===== config.mk =====
export PLATFORM = asap7
export DESIGN_NAME = full_adder
export DESIGN_NICKNAME = d
export VERILOG_FILES = /design/src/rtl/full_adder.sv
export SDC_FILE = /design/constraint.sdc
export NUM_CORES = 1
export LEC_CHECK = 0
export BUFFER_PORTS_ARGS = -buffer_cell BUFx2_ASAP7_75t_R
export CAP_MARGIN = 30
export CORE_AREA = 2 2 6.1 6.3
export CORNER = TC
export CTS_CLUSTER_DIAMETER = 25
export DETAILED_ROUTE_END_ITERATION = 16
export DIE_AREA = 0 0 8.1 8.3
export GPL_TIMING_DRIVEN = 0
export PLACE_DENSITY = 0.32
export SETUP_SLACK_MARGIN = 20.0
export SYNTH_ARGS = -nofsm -noshare
export SYNTH_HDL_FRONTEND = slang
export SYNTH_SLANG_ARGS = --single-unit

===== constraint.sdc =====
# times in ps, capacitances in fF
create_clock -name clk -period 120 [get_ports clk]
set_input_delay 6 -clock clk [delete_from_list [all_inputs] [get_ports clk]]
set_output_delay 6 -clock clk [all_outputs]
set_load 1 [all_outputs]

===== src/rtl/full_adder.sv =====
// Ripple-carry full adder (WIDTH=1 is the classic 1-bit cell) with a combinational
// result and a one-cycle registered copy qualified by a valid pulse.
module full_adder #(
  parameter int WIDTH = 1
) (
  input  logic             clk,
  input  logic             reset,
  input  logic [WIDTH-1:0] in_a,
  input  logic [WIDTH-1:0] in_b,
  input  logic             in_c,
  input  logic             in_valid,
  output logic [WIDTH-1:0] sum,
  output logic             carry,
  output logic [WIDTH-1:0] sum_q,
  output logic             carry_q,
  output logic             valid_q
);

  // c_chain[i] is the carry into bit i; c_chain[WIDTH] is the carry-out of the MSB.
  logic [WIDTH:0] c_chain;

  assign c_chain[0] = in_c;

  genvar i;
  generate
    for (i = 0; i < WIDTH; i++) begin : g_bit
      logic ha0_sum;
      logic ha0_carry;
      logic ha1_carry;

      // Two half-adders per bit: operands first, then the incoming carry.
      assign ha0_sum      = in_a[i] ^ in_b[i];
      assign ha0_carry    = in_a[i] & in_b[i];
      assign sum[i]       = ha0_sum ^ c_chain[i];
      assign ha1_carry    = ha0_sum & c_chain[i];
      assign c_chain[i+1] = ha0_carry | ha1_carry;
    end
  endgenerate

  assign carry = c_chain[WIDTH];

  // Handshake: in_valid qualifies the inputs on a rising edge; valid_q is a one-cycle
  // pulse with no back-pressure, so the consumer must take sum_q/carry_q that cycle.
  // Reset wins over in_valid, so an input sampled together with reset is dropped.
  always_ff @(posedge clk) begin
    if (reset) begin
      sum_q   <= '0;
      carry_q <= 1'b0;
      valid_q <= 1'b0;
    end else if (in_valid) begin
      sum_q   <= sum;
      carry_q <= carry;
      valid_q <= 1'b1;
    end else begin
      valid_q <= 1'b0;
    end
  end

endmodule


**Word-level counts from Yosys, hierarchy flattened**

Cells that the tools add are included.

- Mux-type cells: 1
- Bitwise gates (word level): 5

Operator list:

| kind | number |
|---|---|
| AND 1 bit | 2 |
| XOR 1 bit | 2 |
| two-way mux 1 bit | 1 |
| OR 1 bit | 1 |

- Input port bits: 6
- Word-level logic and storage cells: 9
- Bits in registers: 3
- Output and inout port bits: 5

**Longest topological paths before layout**

Gate-level depths: netlist of the first run.

- Word-level depth: 3
- Depth in mapped cells: 3
- Mapped depth without buffers: 3

**Worst setup path after synthesis of the first run**

OpenSTA, ideal clock, no wires.

- Path kind: input to register
- From: input port in_a
- To: register sum_q
- Setup slack: -1.7 ps
- Setup time: 20.1 ps
- Data arrival time: 101.6 ps
- Cell stages on the path: 3
- Path buffers: 0
- Data required time: 99.9 ps
- Cells stage by stage: FAx1 NAND2x1 OA211x2

- Cells in the longest elaborated chain, start to end: 2

Ends and longest elaborated chain:

| item | RTL line | RTL |
|---|---|---|
| start, declared | 8 | `input logic [WIDTH-1:0] in_a,` |
| XOR 1 bit | 32 | `assign ha0_sum = in_a[i] ^ in_b[i];` |
| XOR 1 bit | 34 | `assign sum[i] = ha0_sum ^ c_chain[i];` |
| end signal, assigned | 51 | `sum_q <= sum;` |
| end, declared | 14 | `output logic [WIDTH-1:0] sum_q,` |

Every way passes these cells.
A chain may end at the register's enable or synchronous reset.

**Worst setup path after layout of the first run**

- From: register sum_q
- To: output port sum_q

No word-level cell between the ends.

==> qor.txt, run 1 <==
LOGIC SYNTHESIS
-----------------------------------------------------------------------------------------------------------------
Number of distinct library cells after synthesis                                                                7
Synthesized area per cell                                                                             0.124 sq um
Largest family of logic cells by synthesized area                                                    buffers and inverters
Number of cells produced by synthesis                                                                          15
Synth top area cells                                                                                 DFFHQNx1 47%, OA211x2 13%, FAx1 11%
Compound-cell area share of the yosys netlist                                                               12.5%
Proportion of synthesized chip area in sequential cells                                                     46.9%
Net count of the mapped netlist                                                                                22
Post-synthesis cell type with the largest combined area                                                  DFFHQNx1
Syn Std Cell Area                                                                                      1.87 sq um
Synthesis warning total                                                                                         1
Area share of the leading cell type in the synthesized netlist                                              46.9%
Xor-xnor portion of the synthesized cell area                                                                  0%
Synthesized-area fraction occupied by and/or/nand/nor cells                                                 14.1%
Arithmetic-cell share of the synthesized area counting full adders, half adders and majority gates          10.9%
FF+latch count, synth                                                                                           3

CRITICAL PATH
-----------------------------------------------------------------------------------------------------------------
Crit path launch type                                                                                    register
Max incr delay on CP                                                                                        53 ps
Ordered list of cells on the worst path                                                              INVx2, BUFx3
Class of the most critical setup path                                                                     reg2out
CP max FO                                                                                                       2
Type of element capturing the critical path                                                           output port
Cell family with most CP delay                                                                         flip-flops
Worst path arrival time                                                                                    114 ps
Internal reg-to-reg setup slack                                                                              5 ps
Buf/Inv on CP                                                                                                   2
Cell type of the slowest stage on the worst timing path                                                  DFFHQNx1
Worst Path Required                                                                                        114 ps

DIE
-----------------------------------------------------------------------------------------------------------------
Die Area                                                                                               67.2 sq um
Core box area                                                                                          16.2 sq um
Placement row count                                                                                            15
Die span in x                                                                                             8.10 um
Starting density of the core                                                                                11.5%
Chip Height                                                                                               8.30 um
Num ports                                                                                                      11

STA
-----------------------------------------------------------------------------------------------------------------
Post-Route Skew                                                                                              0 ps
Transition time at the pin with the least slew margin                                                     50.6 ps
Final-report max-slew violation count                                                                           0
Aggregate negative setup slack                                                                          -0.125 ps
Hold Violations, Final                                                                                          0
Fin crit period                                                                                            120 ps
Portion of the clock cycle consumed by the worst path in the final layout                                    100%
Final critical-path setup slack                                                                         -0.125 ps
Final setup violation count                                                                                     1
Timing-limited maximum frequency                                                                         8.32 GHz
Unrepaired setup endpoints after global routing                                                               yes
Max_slew headroom                                                                                           84.2%

FINISH
-----------------------------------------------------------------------------------------------------------------
Signed area change from the synthesized netlist to the final layout                                          147%
Share of layout cells above drive strength 1                                                                69.7%
Post-layout util                                                                                            28.5%
Final Instance Area                                                                                    4.61 sq um
Nets                                                                                                           41
Number of antenna cells inserted                                                                                0

DRT
-----------------------------------------------------------------------------------------------------------------
Total detailed-routing wirelength                                                                           51 um
Detail-routed net length per standard cell                                                               0.810 um
Detailed-route via count                                                                                      168
Post-route ant nets                                                                                             0
Detailed-route DRC error count                                                                                  0
DRT iter0 DRCs                                                                                                  6
Count of TritonRoute iterations in the first routing pass                                                       2
Via count normalized by instance count                                                                       2.67

GRT
-----------------------------------------------------------------------------------------------------------------
Total gr overflow                                                                                               0
Pin count of the biggest net entering global routing                                                            6
Wire length of the first global-routing pass                                                                87 um
Aggregate global-route resource usage                                                                       1.17%
Via count of the first global-routing pass                                                                    195

RUN STATUS
-----------------------------------------------------------------------------------------------------------------
Violations in the final reports                                                                      negative setup slack
Status                                                                                               complete, but fails checks

PLACEMENT
-----------------------------------------------------------------------------------------------------------------
Pre-CTS worst setup slack                                                                                -33.1 ps
HPWL after detailed placement                                                                               47 um
Count of input and output buffers                                                                              10
Placed Area                                                                                            3.47 sq um
Weighted congestion reported at the end of routability-driven placement                                     0.501

PWR
-----------------------------------------------------------------------------------------------------------------
Reported leakage power                                                                                 0.00378 uW
Power Density                                                                                        23,800 nW/um^2
Peak VDD IR                                                                                             0.00437 V
Power, Total                                                                                               110 uW

CLOCK TREE
-----------------------------------------------------------------------------------------------------------------
Clock buffers created by TritonCTS                                                                              3
CTS H-tree lvls                                                                                                 1
Clock tree from TritonCTS                                                                                   built
Maximum root-to-sink buffer count                                                                               2
Clock edge transition at the registers on the reported setup and hold paths                                  9 ps
Sink count of the clock tree                                                                                    3
Root Buffer                                                                                                 BUFx2
Clock latency at the later pin of the worst-skew pair                                                       33 ps

RUN
-----------------------------------------------------------------------------------------------------------------
Maximum Capacitance Violations                                                                                  0

WORST HOLD PATH
-----------------------------------------------------------------------------------------------------------------
Class of the tightest hold or removal check                                                                in2reg

final timing paths:
kind	endpoint	start	cells after the start
max	sum_q	sum_q	2
max reg2reg	carry_q	carry_q	3
min reg2reg	sum_q	sum_q	2
min	valid_q	in_valid	2
routing by layer:
layer / track usage, % / wire length (um) / up-vias
M1: - / - / 76
M2: 1.86 / 17 / 72
M3: 1.25 / 13 / 14
M4: 1.32 / 12 / 6
M5: 1.68 / 7 / 0
M6: 0 / 0 / 0
M7: 0 / 0 / -
flip-flops by register name, summed over array words and instances, names as in the netlist:
name,cells
valid_q,1
carry_q,1
sum_q,1
kinds of logic after synthesis:
logic type | after synthesis
buffers and inverters | 6
adder cells (fa/ha/maj) | 1
AND/OR/NAND/NOR | 3
AO/OA/AOI/OAI | 2
flip-flops | 3
through the flow:
step	hold WS, ps	instances
2_1_floorplan	13.0	15
3_3_place_gp	36.5	55
3_5_place_dp	37.1	55
4_1_cts	0.494	62
5_1_grt	1.14	63
6_report	2.01	63
where the power goes:
part / leakage [uW] / internal (uW) / switching [uW]
Sequential: 0.000682 / 32.2 / 0.953
Clock: 0.000273 / 33.2 / 14.5
Combinational: 0.00282 / 19.4 / 9.52
cell usage in the layout, fill, tap and decap left out, drive strengths merged:
cell type	netlist	final
AND2	1	1
NAND2	2	2
BUF	0	18
INV	6	6
DFFHQN	3	3
FA	1	1
OA211	2	2
synthesized netlist by cell type:
cell type	number
AND2x2	1
DFFHQNx1	3
FAx1	1
INVx1	4
INVx2	2
NAND2x1	2
OA211x2	2
cell type report:
cell class	instances	area, sq um
fillers	72	11.6
well taps	30	0.875
inverters	6	0.292
repair buffers	14	1.57
flip-flops and latches	3	0.875
multi-input cells	6	0.700
clock buffers	4	0.292
repair_timing:
action	CTS	global route
endpoints found under the setup margin	5	6
resized for setup	15	0
setup buffers	3	0
hold buffers	0	1
pin swaps	3	3
endpoints found under the hold margin	0	1
Note: power is estimated with default switching activity, not from simulation.
==> run 2: changes to the inputs <==
Settings changed: ABC_AREA from default to 1, PLACE_DENSITY 0.32 to 0.34.
==> qor.txt, run 2 <==
LOGIC SYNTHESIS
------------------------------------------------------------------------------------------
FF+latch count, synth                                                                    3
Most common flop cell mapped by yosys                                             DFFHQNx1
Synth top area cells                                                          DFFHQNx1 40%, NOR2x2 13%, AND2x2 12%
Post-synthesis cell type with the largest combined area                           DFFHQNx1
Synthesized area per cell                                                      0.130 sq um
Area share of the leading cell type in the synthesized netlist                       39.7%
Net count of the mapped netlist                                                         24
Most used standard cells in the synthesized netlist                           3 x AND2x2, 3 x DFFHQNx1, 3 x INVx1
Asr flop ratio synth                                                                    0%
Proportion of synthesized chip area in sequential cells                              39.7%
Synthesis warning total                                                                  1
Syn Std Cell Area                                                               2.20 sq um
Number of distinct library cells after synthesis                                         8
Number of cells produced by synthesis                                                   17

GRT
------------------------------------------------------------------------------------------
Pin count of the biggest net entering global routing                                     6
Wire length of the first global-routing pass                                         88 um
Aggregate global-route resource usage                                                1.15%
Total gr overflow                                                                        0
Via count of the first global-routing pass                                             194

PLACEMENT
------------------------------------------------------------------------------------------
Placed instance count                                                                   57
Weighted congestion reported at the end of routability-driven placement              0.482
Count of input and output buffers                                                       10
HPWL after detailed placement                                                      49.3 um
Pre-CTS worst setup slack                                                         -21.1 ps

CLOCK TREE
------------------------------------------------------------------------------------------
Clock tree from TritonCTS                                                            built
Clock buffers created by TritonCTS                                                       3
Sink count of the clock tree                                                             3
Clock latency at the later pin of the worst-skew pair                                34 ps
CTS H-tree lvls                                                                          1
Maximum root-to-sink buffer count                                                        2
Root Buffer                                                                          BUFx2
Clock edge transition at the registers on the reported setup and hold paths          10 ps

DRT
------------------------------------------------------------------------------------------
Post-route ant nets                                                                      0
Detail-routed net length per standard cell                                        0.862 um
Total detailed-routing wirelength                                                    56 um
Via count normalized by instance count                                                2.74
Detailed-route DRC error count                                                           0
Detailed-route via count                                                               178
Count of TritonRoute iterations in the first routing pass                                1
DRT iter0 DRCs                                                                           0

CRITICAL PATH
------------------------------------------------------------------------------------------
Internal reg-to-reg setup slack                                                       3 ps
Crit Reg-Reg Endpoint                                                                sum_q
Worst Path Required                                                                 114 ps
Worst path arrival time                                                             117 ps
Crit path launch type                                                             register
Cell type of the slowest stage on the worst timing path                           DFFHQNx1
Max incr delay on CP                                                                 54 ps
Cell family with most CP delay                                                  flip-flops
Class of the most critical setup path                                              reg2out
CP max FO                                                                                2
Buf/Inv on CP                                                                            2
Type of element capturing the critical path                                    output port
Depth of the most critical reg-to-reg path                                               4
Ordered list of cells on the worst path                                       INVx3, BUFx3
Startpoint of the lowest-slack register-to-register path                             sum_q

FINISH
------------------------------------------------------------------------------------------
Nets                                                                                    43
Post-layout util                                                                     30.5%
Signed area change from the synthesized netlist to the final layout                   124%
Highest-count cells in the layout ignoring fill and taps                      8 x BUFx2, 7 x BUFx3, 3 x INVx1, 3 x AND2x2, 3 x DFFHQNx1
Count of fill cells added during filler insertion                                       77
Number of antenna cells inserted                                                         0
Registers with the highest flip-flop counts                                   carry_q x1, sum_q x1, valid_q x1
Area taken by multi-input logic gates                                          0.991 sq um
Commonest non-fill, non-tap cell in the layout                                       BUFx2
Sequential cell area                                                           0.875 sq um
Number of standard cells in the layout, taps in and fillers out                         65
Share of layout cells above drive strength 1                                         74.3%

RUN
------------------------------------------------------------------------------------------
Maximum Capacitance Violations                                                           0

PWR
------------------------------------------------------------------------------------------
Design internal power                                                              86.1 uW
Power Density                                                                 23,300 nW/um^2
Peak VDD IR                                                                      0.00643 V
Gate power share                                                                     28.7%
Switching power share of the total                                                   25.3%
Net switching power                                                                29.1 uW
Reported leakage power                                                          0.00412 uW
Part of the total power dissipated in sequential elements                            29.0%
Fraction of power consumed by the clock network                                      42.4%

DIE
------------------------------------------------------------------------------------------
Chip Height                                                                        8.30 um
Die Area                                                                        67.2 sq um
Starting density of the core                                                         13.6%
Core box area                                                                   16.2 sq um
Num ports                                                                               11
Die span in x                                                                      8.10 um
Placement row count                                                                     15

STA
------------------------------------------------------------------------------------------
Transition time at the pin with the least slew margin                              50.8 ps
Final-report max-slew violation count                                                    0
Unrepaired setup endpoints after global routing                                        yes
Timing-limited maximum frequency                                                  8.15 GHz
Worst-case hold slack                                                              2.39 ps
Fin crit period                                                                     123 ps
Max_slew headroom                                                                    84.1%
Hold Violations, Final                                                                   0
Post-Route Skew                                                                       0 ps
Final critical-path setup slack                                                   -2.75 ps
Portion of the clock cycle consumed by the worst path in the final layout             102%
Final setup violation count                                                              2

WORST HOLD PATH
------------------------------------------------------------------------------------------
Start point of the worst hold path                                                in_valid
Class of the tightest hold or removal check                                         in2reg
Cell count of the worst hold path                                                        2
Destination of the worst hold path                                                 valid_q

RUN STATUS
------------------------------------------------------------------------------------------
Violations in the final reports                                               negative setup slack
Status                                                                        complete, but fails checks

run 2: cell types whose count changed after synthesis:
| cell | previous run | this run |
|---|---|---|
| INVx2 | 2 | 1 |
| OA211x2 | 2 | 0 |
| INVx3 | 0 | 2 |
| OAI21x1 | 0 | 2 |
| INVx1 | 4 | 3 |
| AND2x2 | 1 | 3 |
| NOR2x2 | 0 | 2 |
| NAND2x1 | 2 | 0 |
run 2: worst max path at each step:
stage	from	endpoint	slack, ps	cells after the start
4_1_cts	carry_q	carry_q	-3	2
6_report	carry_q	carry_q	-3	2
3_5_place_dp	in_b	sum_q	-21	4
2_1_floorplan	in_b	sum_q	11	3
3_3_place_gp	in_a	sum_q	-17	4
5_1_grt	sum_q	sum_q	-6	2
run 2: per-stage QoR:
step / TNS, ps / cell area, sq um / power [uW]
after global routing: -12.1 / 4.94 / 120
after CTS: -6.36 / 4.94 / 117
final: -4.87 / 4.94 / 115
after floorplan: 0 / 2.20 / 46.6
after global placement: -17.4 / 3.81 / 56.8
after detailed placement: -21.4 / 3.81 / 56.9
run 2: cell families (layout without fill, tap and decap cells):
logic type,after synthesis,in the layout,synth area share (%)
buffers and inverters,6,24,15.2
AND/OR/NAND/NOR,5,5,25.2
flip-flops,3,3,39.7
AO/OA/AOI/OAI,2,2,10.6
adder cells (fa/ha/maj),1,1,9.27
run 2: what timing repair did:
item | in CTS | in global routing
endpoints found under the setup margin | 6 | 6
hold buffers | 1 | 0
endpoints found under the hold margin | 2 | 0
setup buffers | 3 | 0
gates resized for setup | 15 | 0
pin swaps | 3 | 1
run 2: power by group through the flow:
stage                     registers, uW  clock network (uW)  logic [uW]
after CTS                          33.4                49.7        33.6
after global placement             34.0                   0        22.7
after global routing               33.4                51.7        34.7
after floorplan                    34.0                   0        12.6
final                              33.4                48.8        33.0
after detailed placement           34.0                   0        22.9
run 2: metal layers:
metal / GRT usage (%) / wire (um) / share of wire, % / vias up
M3: 1.53 / 17 / 30 / 13
M7: 0 / 0 / 0 / -
M5: 1.43 / 8 / 14 / 0
M1: - / - / - / 80
M6: 0 / 0 / 0 / 0
M2: 1.55 / 19 / 34 / 81
M4: 1.44 / 11 / 20 / 4
run 2: cell type report:
cell class,count,area share [%]
timing repair buffer,14,31.9
clock buffer,4,5.90
multi-input combinational,8,20.1
inverter,6,6.78
sequential,3,17.7
tap,30,17.7
==> run 3: changes to the inputs <==
Clock period 120 ps to 100 ps, I/O delays scaled along.
==> qor.txt, run 3 (synthesized netlist as in run 2, its figures left out) <==
GRT
------------------------------------------------------------------------------------------
Wire length of the first global-routing pass                                         88 um
Via count of the first global-routing pass                                             194
Pin count of the biggest net entering global routing                                     6
Total gr overflow                                                                        0
Aggregate global-route resource usage                                                1.15%

DIE
------------------------------------------------------------------------------------------
Die span in x                                                                      8.10 um
Die Area                                                                        67.2 sq um
Num ports                                                                               11
Chip Height                                                                        8.30 um
Placement row count                                                                     15
Starting density of the core                                                         13.6%
Core box area                                                                   16.2 sq um

DRT
------------------------------------------------------------------------------------------
M4 WL post-DR                                                                        11 um
Via count normalized by instance count                                                2.74
DRT iter0 DRCs                                                                           0
Detailed-route DRC error count                                                           0
Post-route ant nets                                                                      0
Routed length on M2                                                                  19 um
Detail-routed net length per standard cell                                        0.862 um
Total detailed-routing wirelength                                                    56 um
Detailed-route via count                                                               178
Count of TritonRoute iterations in the first routing pass                                1
M3 wirelength from detailed routing                                                  17 um

CLOCK TREE
------------------------------------------------------------------------------------------
Clock edge transition at the registers on the reported setup and hold paths          10 ps
Sink count of the clock tree                                                             3
Clock tree from TritonCTS                                                            built
Clock buffers created by TritonCTS                                                       3
Root Buffer                                                                          BUFx2
Maximum root-to-sink buffer count                                                        2
CTS H-tree lvls                                                                          1
Clock latency at the later pin of the worst-skew pair                                34 ps

CRITICAL PATH
------------------------------------------------------------------------------------------
Max incr delay on CP                                                                 54 ps
Worst path arrival time                                                             117 ps
Type of element capturing the critical path                                    output port
CP max FO                                                                                2
Crit path launch type                                                             register
Depth of the most critical reg-to-reg path                                               4
Worst Path Required                                                                  95 ps
Class of the most critical setup path                                              reg2out
Ordered list of cells on the worst path                                       INVx3, BUFx3
Internal reg-to-reg setup slack                                                     -17 ps
Cell type of the slowest stage on the worst timing path                           DFFHQNx1

FINISH
------------------------------------------------------------------------------------------
Share of layout cells above drive strength 1                                         74.3%
Final Instance Area                                                             4.96 sq um
Count of fill cells added during filler insertion                                       76
Signed area change from the synthesized netlist to the final layout                   125%
Nets                                                                                    43
Number of antenna cells inserted                                                         0
Commonest non-fill, non-tap cell in the layout                                       BUFx3
Registers with the highest flip-flop counts                                   carry_q x1, sum_q x1, valid_q x1
Highest-count cells in the layout ignoring fill and taps                      8 x BUFx3, 7 x BUFx2, 3 x INVx1, 3 x AND2x2, 3 x DFFHQNx1
Post-layout util                                                                     30.6%

PWR
------------------------------------------------------------------------------------------
Peak VDD IR                                                                      0.00772 V
Power, Total                                                                        139 uW
Reported leakage power                                                          0.00415 uW
Power Density                                                                 28,000 nW/um^2

STA
------------------------------------------------------------------------------------------
Post-Route Skew                                                                       0 ps
Final setup violation count                                                              6
Unrepaired setup endpoints after global routing                                        yes
Worst-case hold slack                                                              1.39 ps
Fin crit period                                                                     122 ps
Final-report max-slew violation count                                                    0
Aggregate negative setup slack                                                     -102 ps
Hold Violations, Final                                                                   0
Portion of the clock cycle consumed by the worst path in the final layout             122%
Timing-limited maximum frequency                                                  8.21 GHz
Transition time at the pin with the least slew margin                              50.8 ps
Max_slew headroom                                                                    84.1%
Final critical-path setup slack                                                   -21.7 ps

RUN
------------------------------------------------------------------------------------------
Maximum Capacitance Violations                                                           0

RUN STATUS
------------------------------------------------------------------------------------------
Status                                                                        complete, but fails checks
Violations in the final reports                                               negative setup slack

WORST HOLD PATH
------------------------------------------------------------------------------------------
Class of the tightest hold or removal check                                         in2reg
Cell count of the worst hold path                                                        2

PLACEMENT
------------------------------------------------------------------------------------------
HPWL after detailed placement                                                      49.3 um
Weighted congestion reported at the end of routability-driven placement              0.482
Placed Area                                                                     3.81 sq um
Count of input and output buffers                                                       10

[run 3: cell count changes in the layout (fill, tap and decap cells not counted)]
| cell | change |
|---|---|
| BUFx3 | +1 |
| BUFx2 | -1 |
[run 3: what timing repair did]
action	4_1_cts	5_1_grt
hold buffers	1	0
gates resized for setup	16	0
setup endpoints to repair	7	7
endpoints found under the hold margin	3	0
pin swaps	3	1
setup buffers	3	0
[run 3: area by class of cell]
class / instances / area (sq um) / area share (%)
clock buffer: 4 / 0.292 / 5.88
inverter: 6 / 0.335 / 6.76
multi-input combinational: 8 / 0.991 / 20.0
sequential: 3 / 0.875 / 17.6
tap: 30 / 0.875 / 17.6
timing repair buffer: 14 / 1.59 / 32.1
[run 3: final timing paths]
check / start / endpoint
hold reg to reg: sum_q / sum_q
hold / removal: in_valid / valid_q
setup / recovery: carry_q / carry_q
setup reg to reg: sum_q / sum_q
[run 3: stage by stage]
stage | setup slack (ps) | instances
6_report | -21.7 | 65
5_1_grt | -25.1 | 65
4_1_cts | -22.2 | 65
3_5_place_dp | -40.1 | 57
3_3_place_gp | -36.4 | 57
2_1_floorplan | -8.38 | 17
[run 3: power by group]
group	leakage [uW]	total, uW	switching [uW]	internal, uW
Clock	0.000273	58.5	18.7	39.8
Combinational	0.00320	40.0	14.7	25.2
Sequential	0.000682	40.0	1.50	38.5
Total	0.00415	139	34.9	104
[run 3: per-layer routing]
layer | part of all wire, % | track usage, % | up-vias
M7 | 0 | 0 | -
M6 | 0 | 0 | 0
M5 | 14 | 1.43 | 0
M4 | 20 | 1.44 | 4
M3 | 30 | 1.53 | 13
M2 | 34 | 1.55 | 81
M1 | - | - | 80
[run 3: critical path: cells and delay by family (launching register included)]
family / cells / cell delay (ps)
buffers and inverters: 2 / 28
DFF: 1 / 54
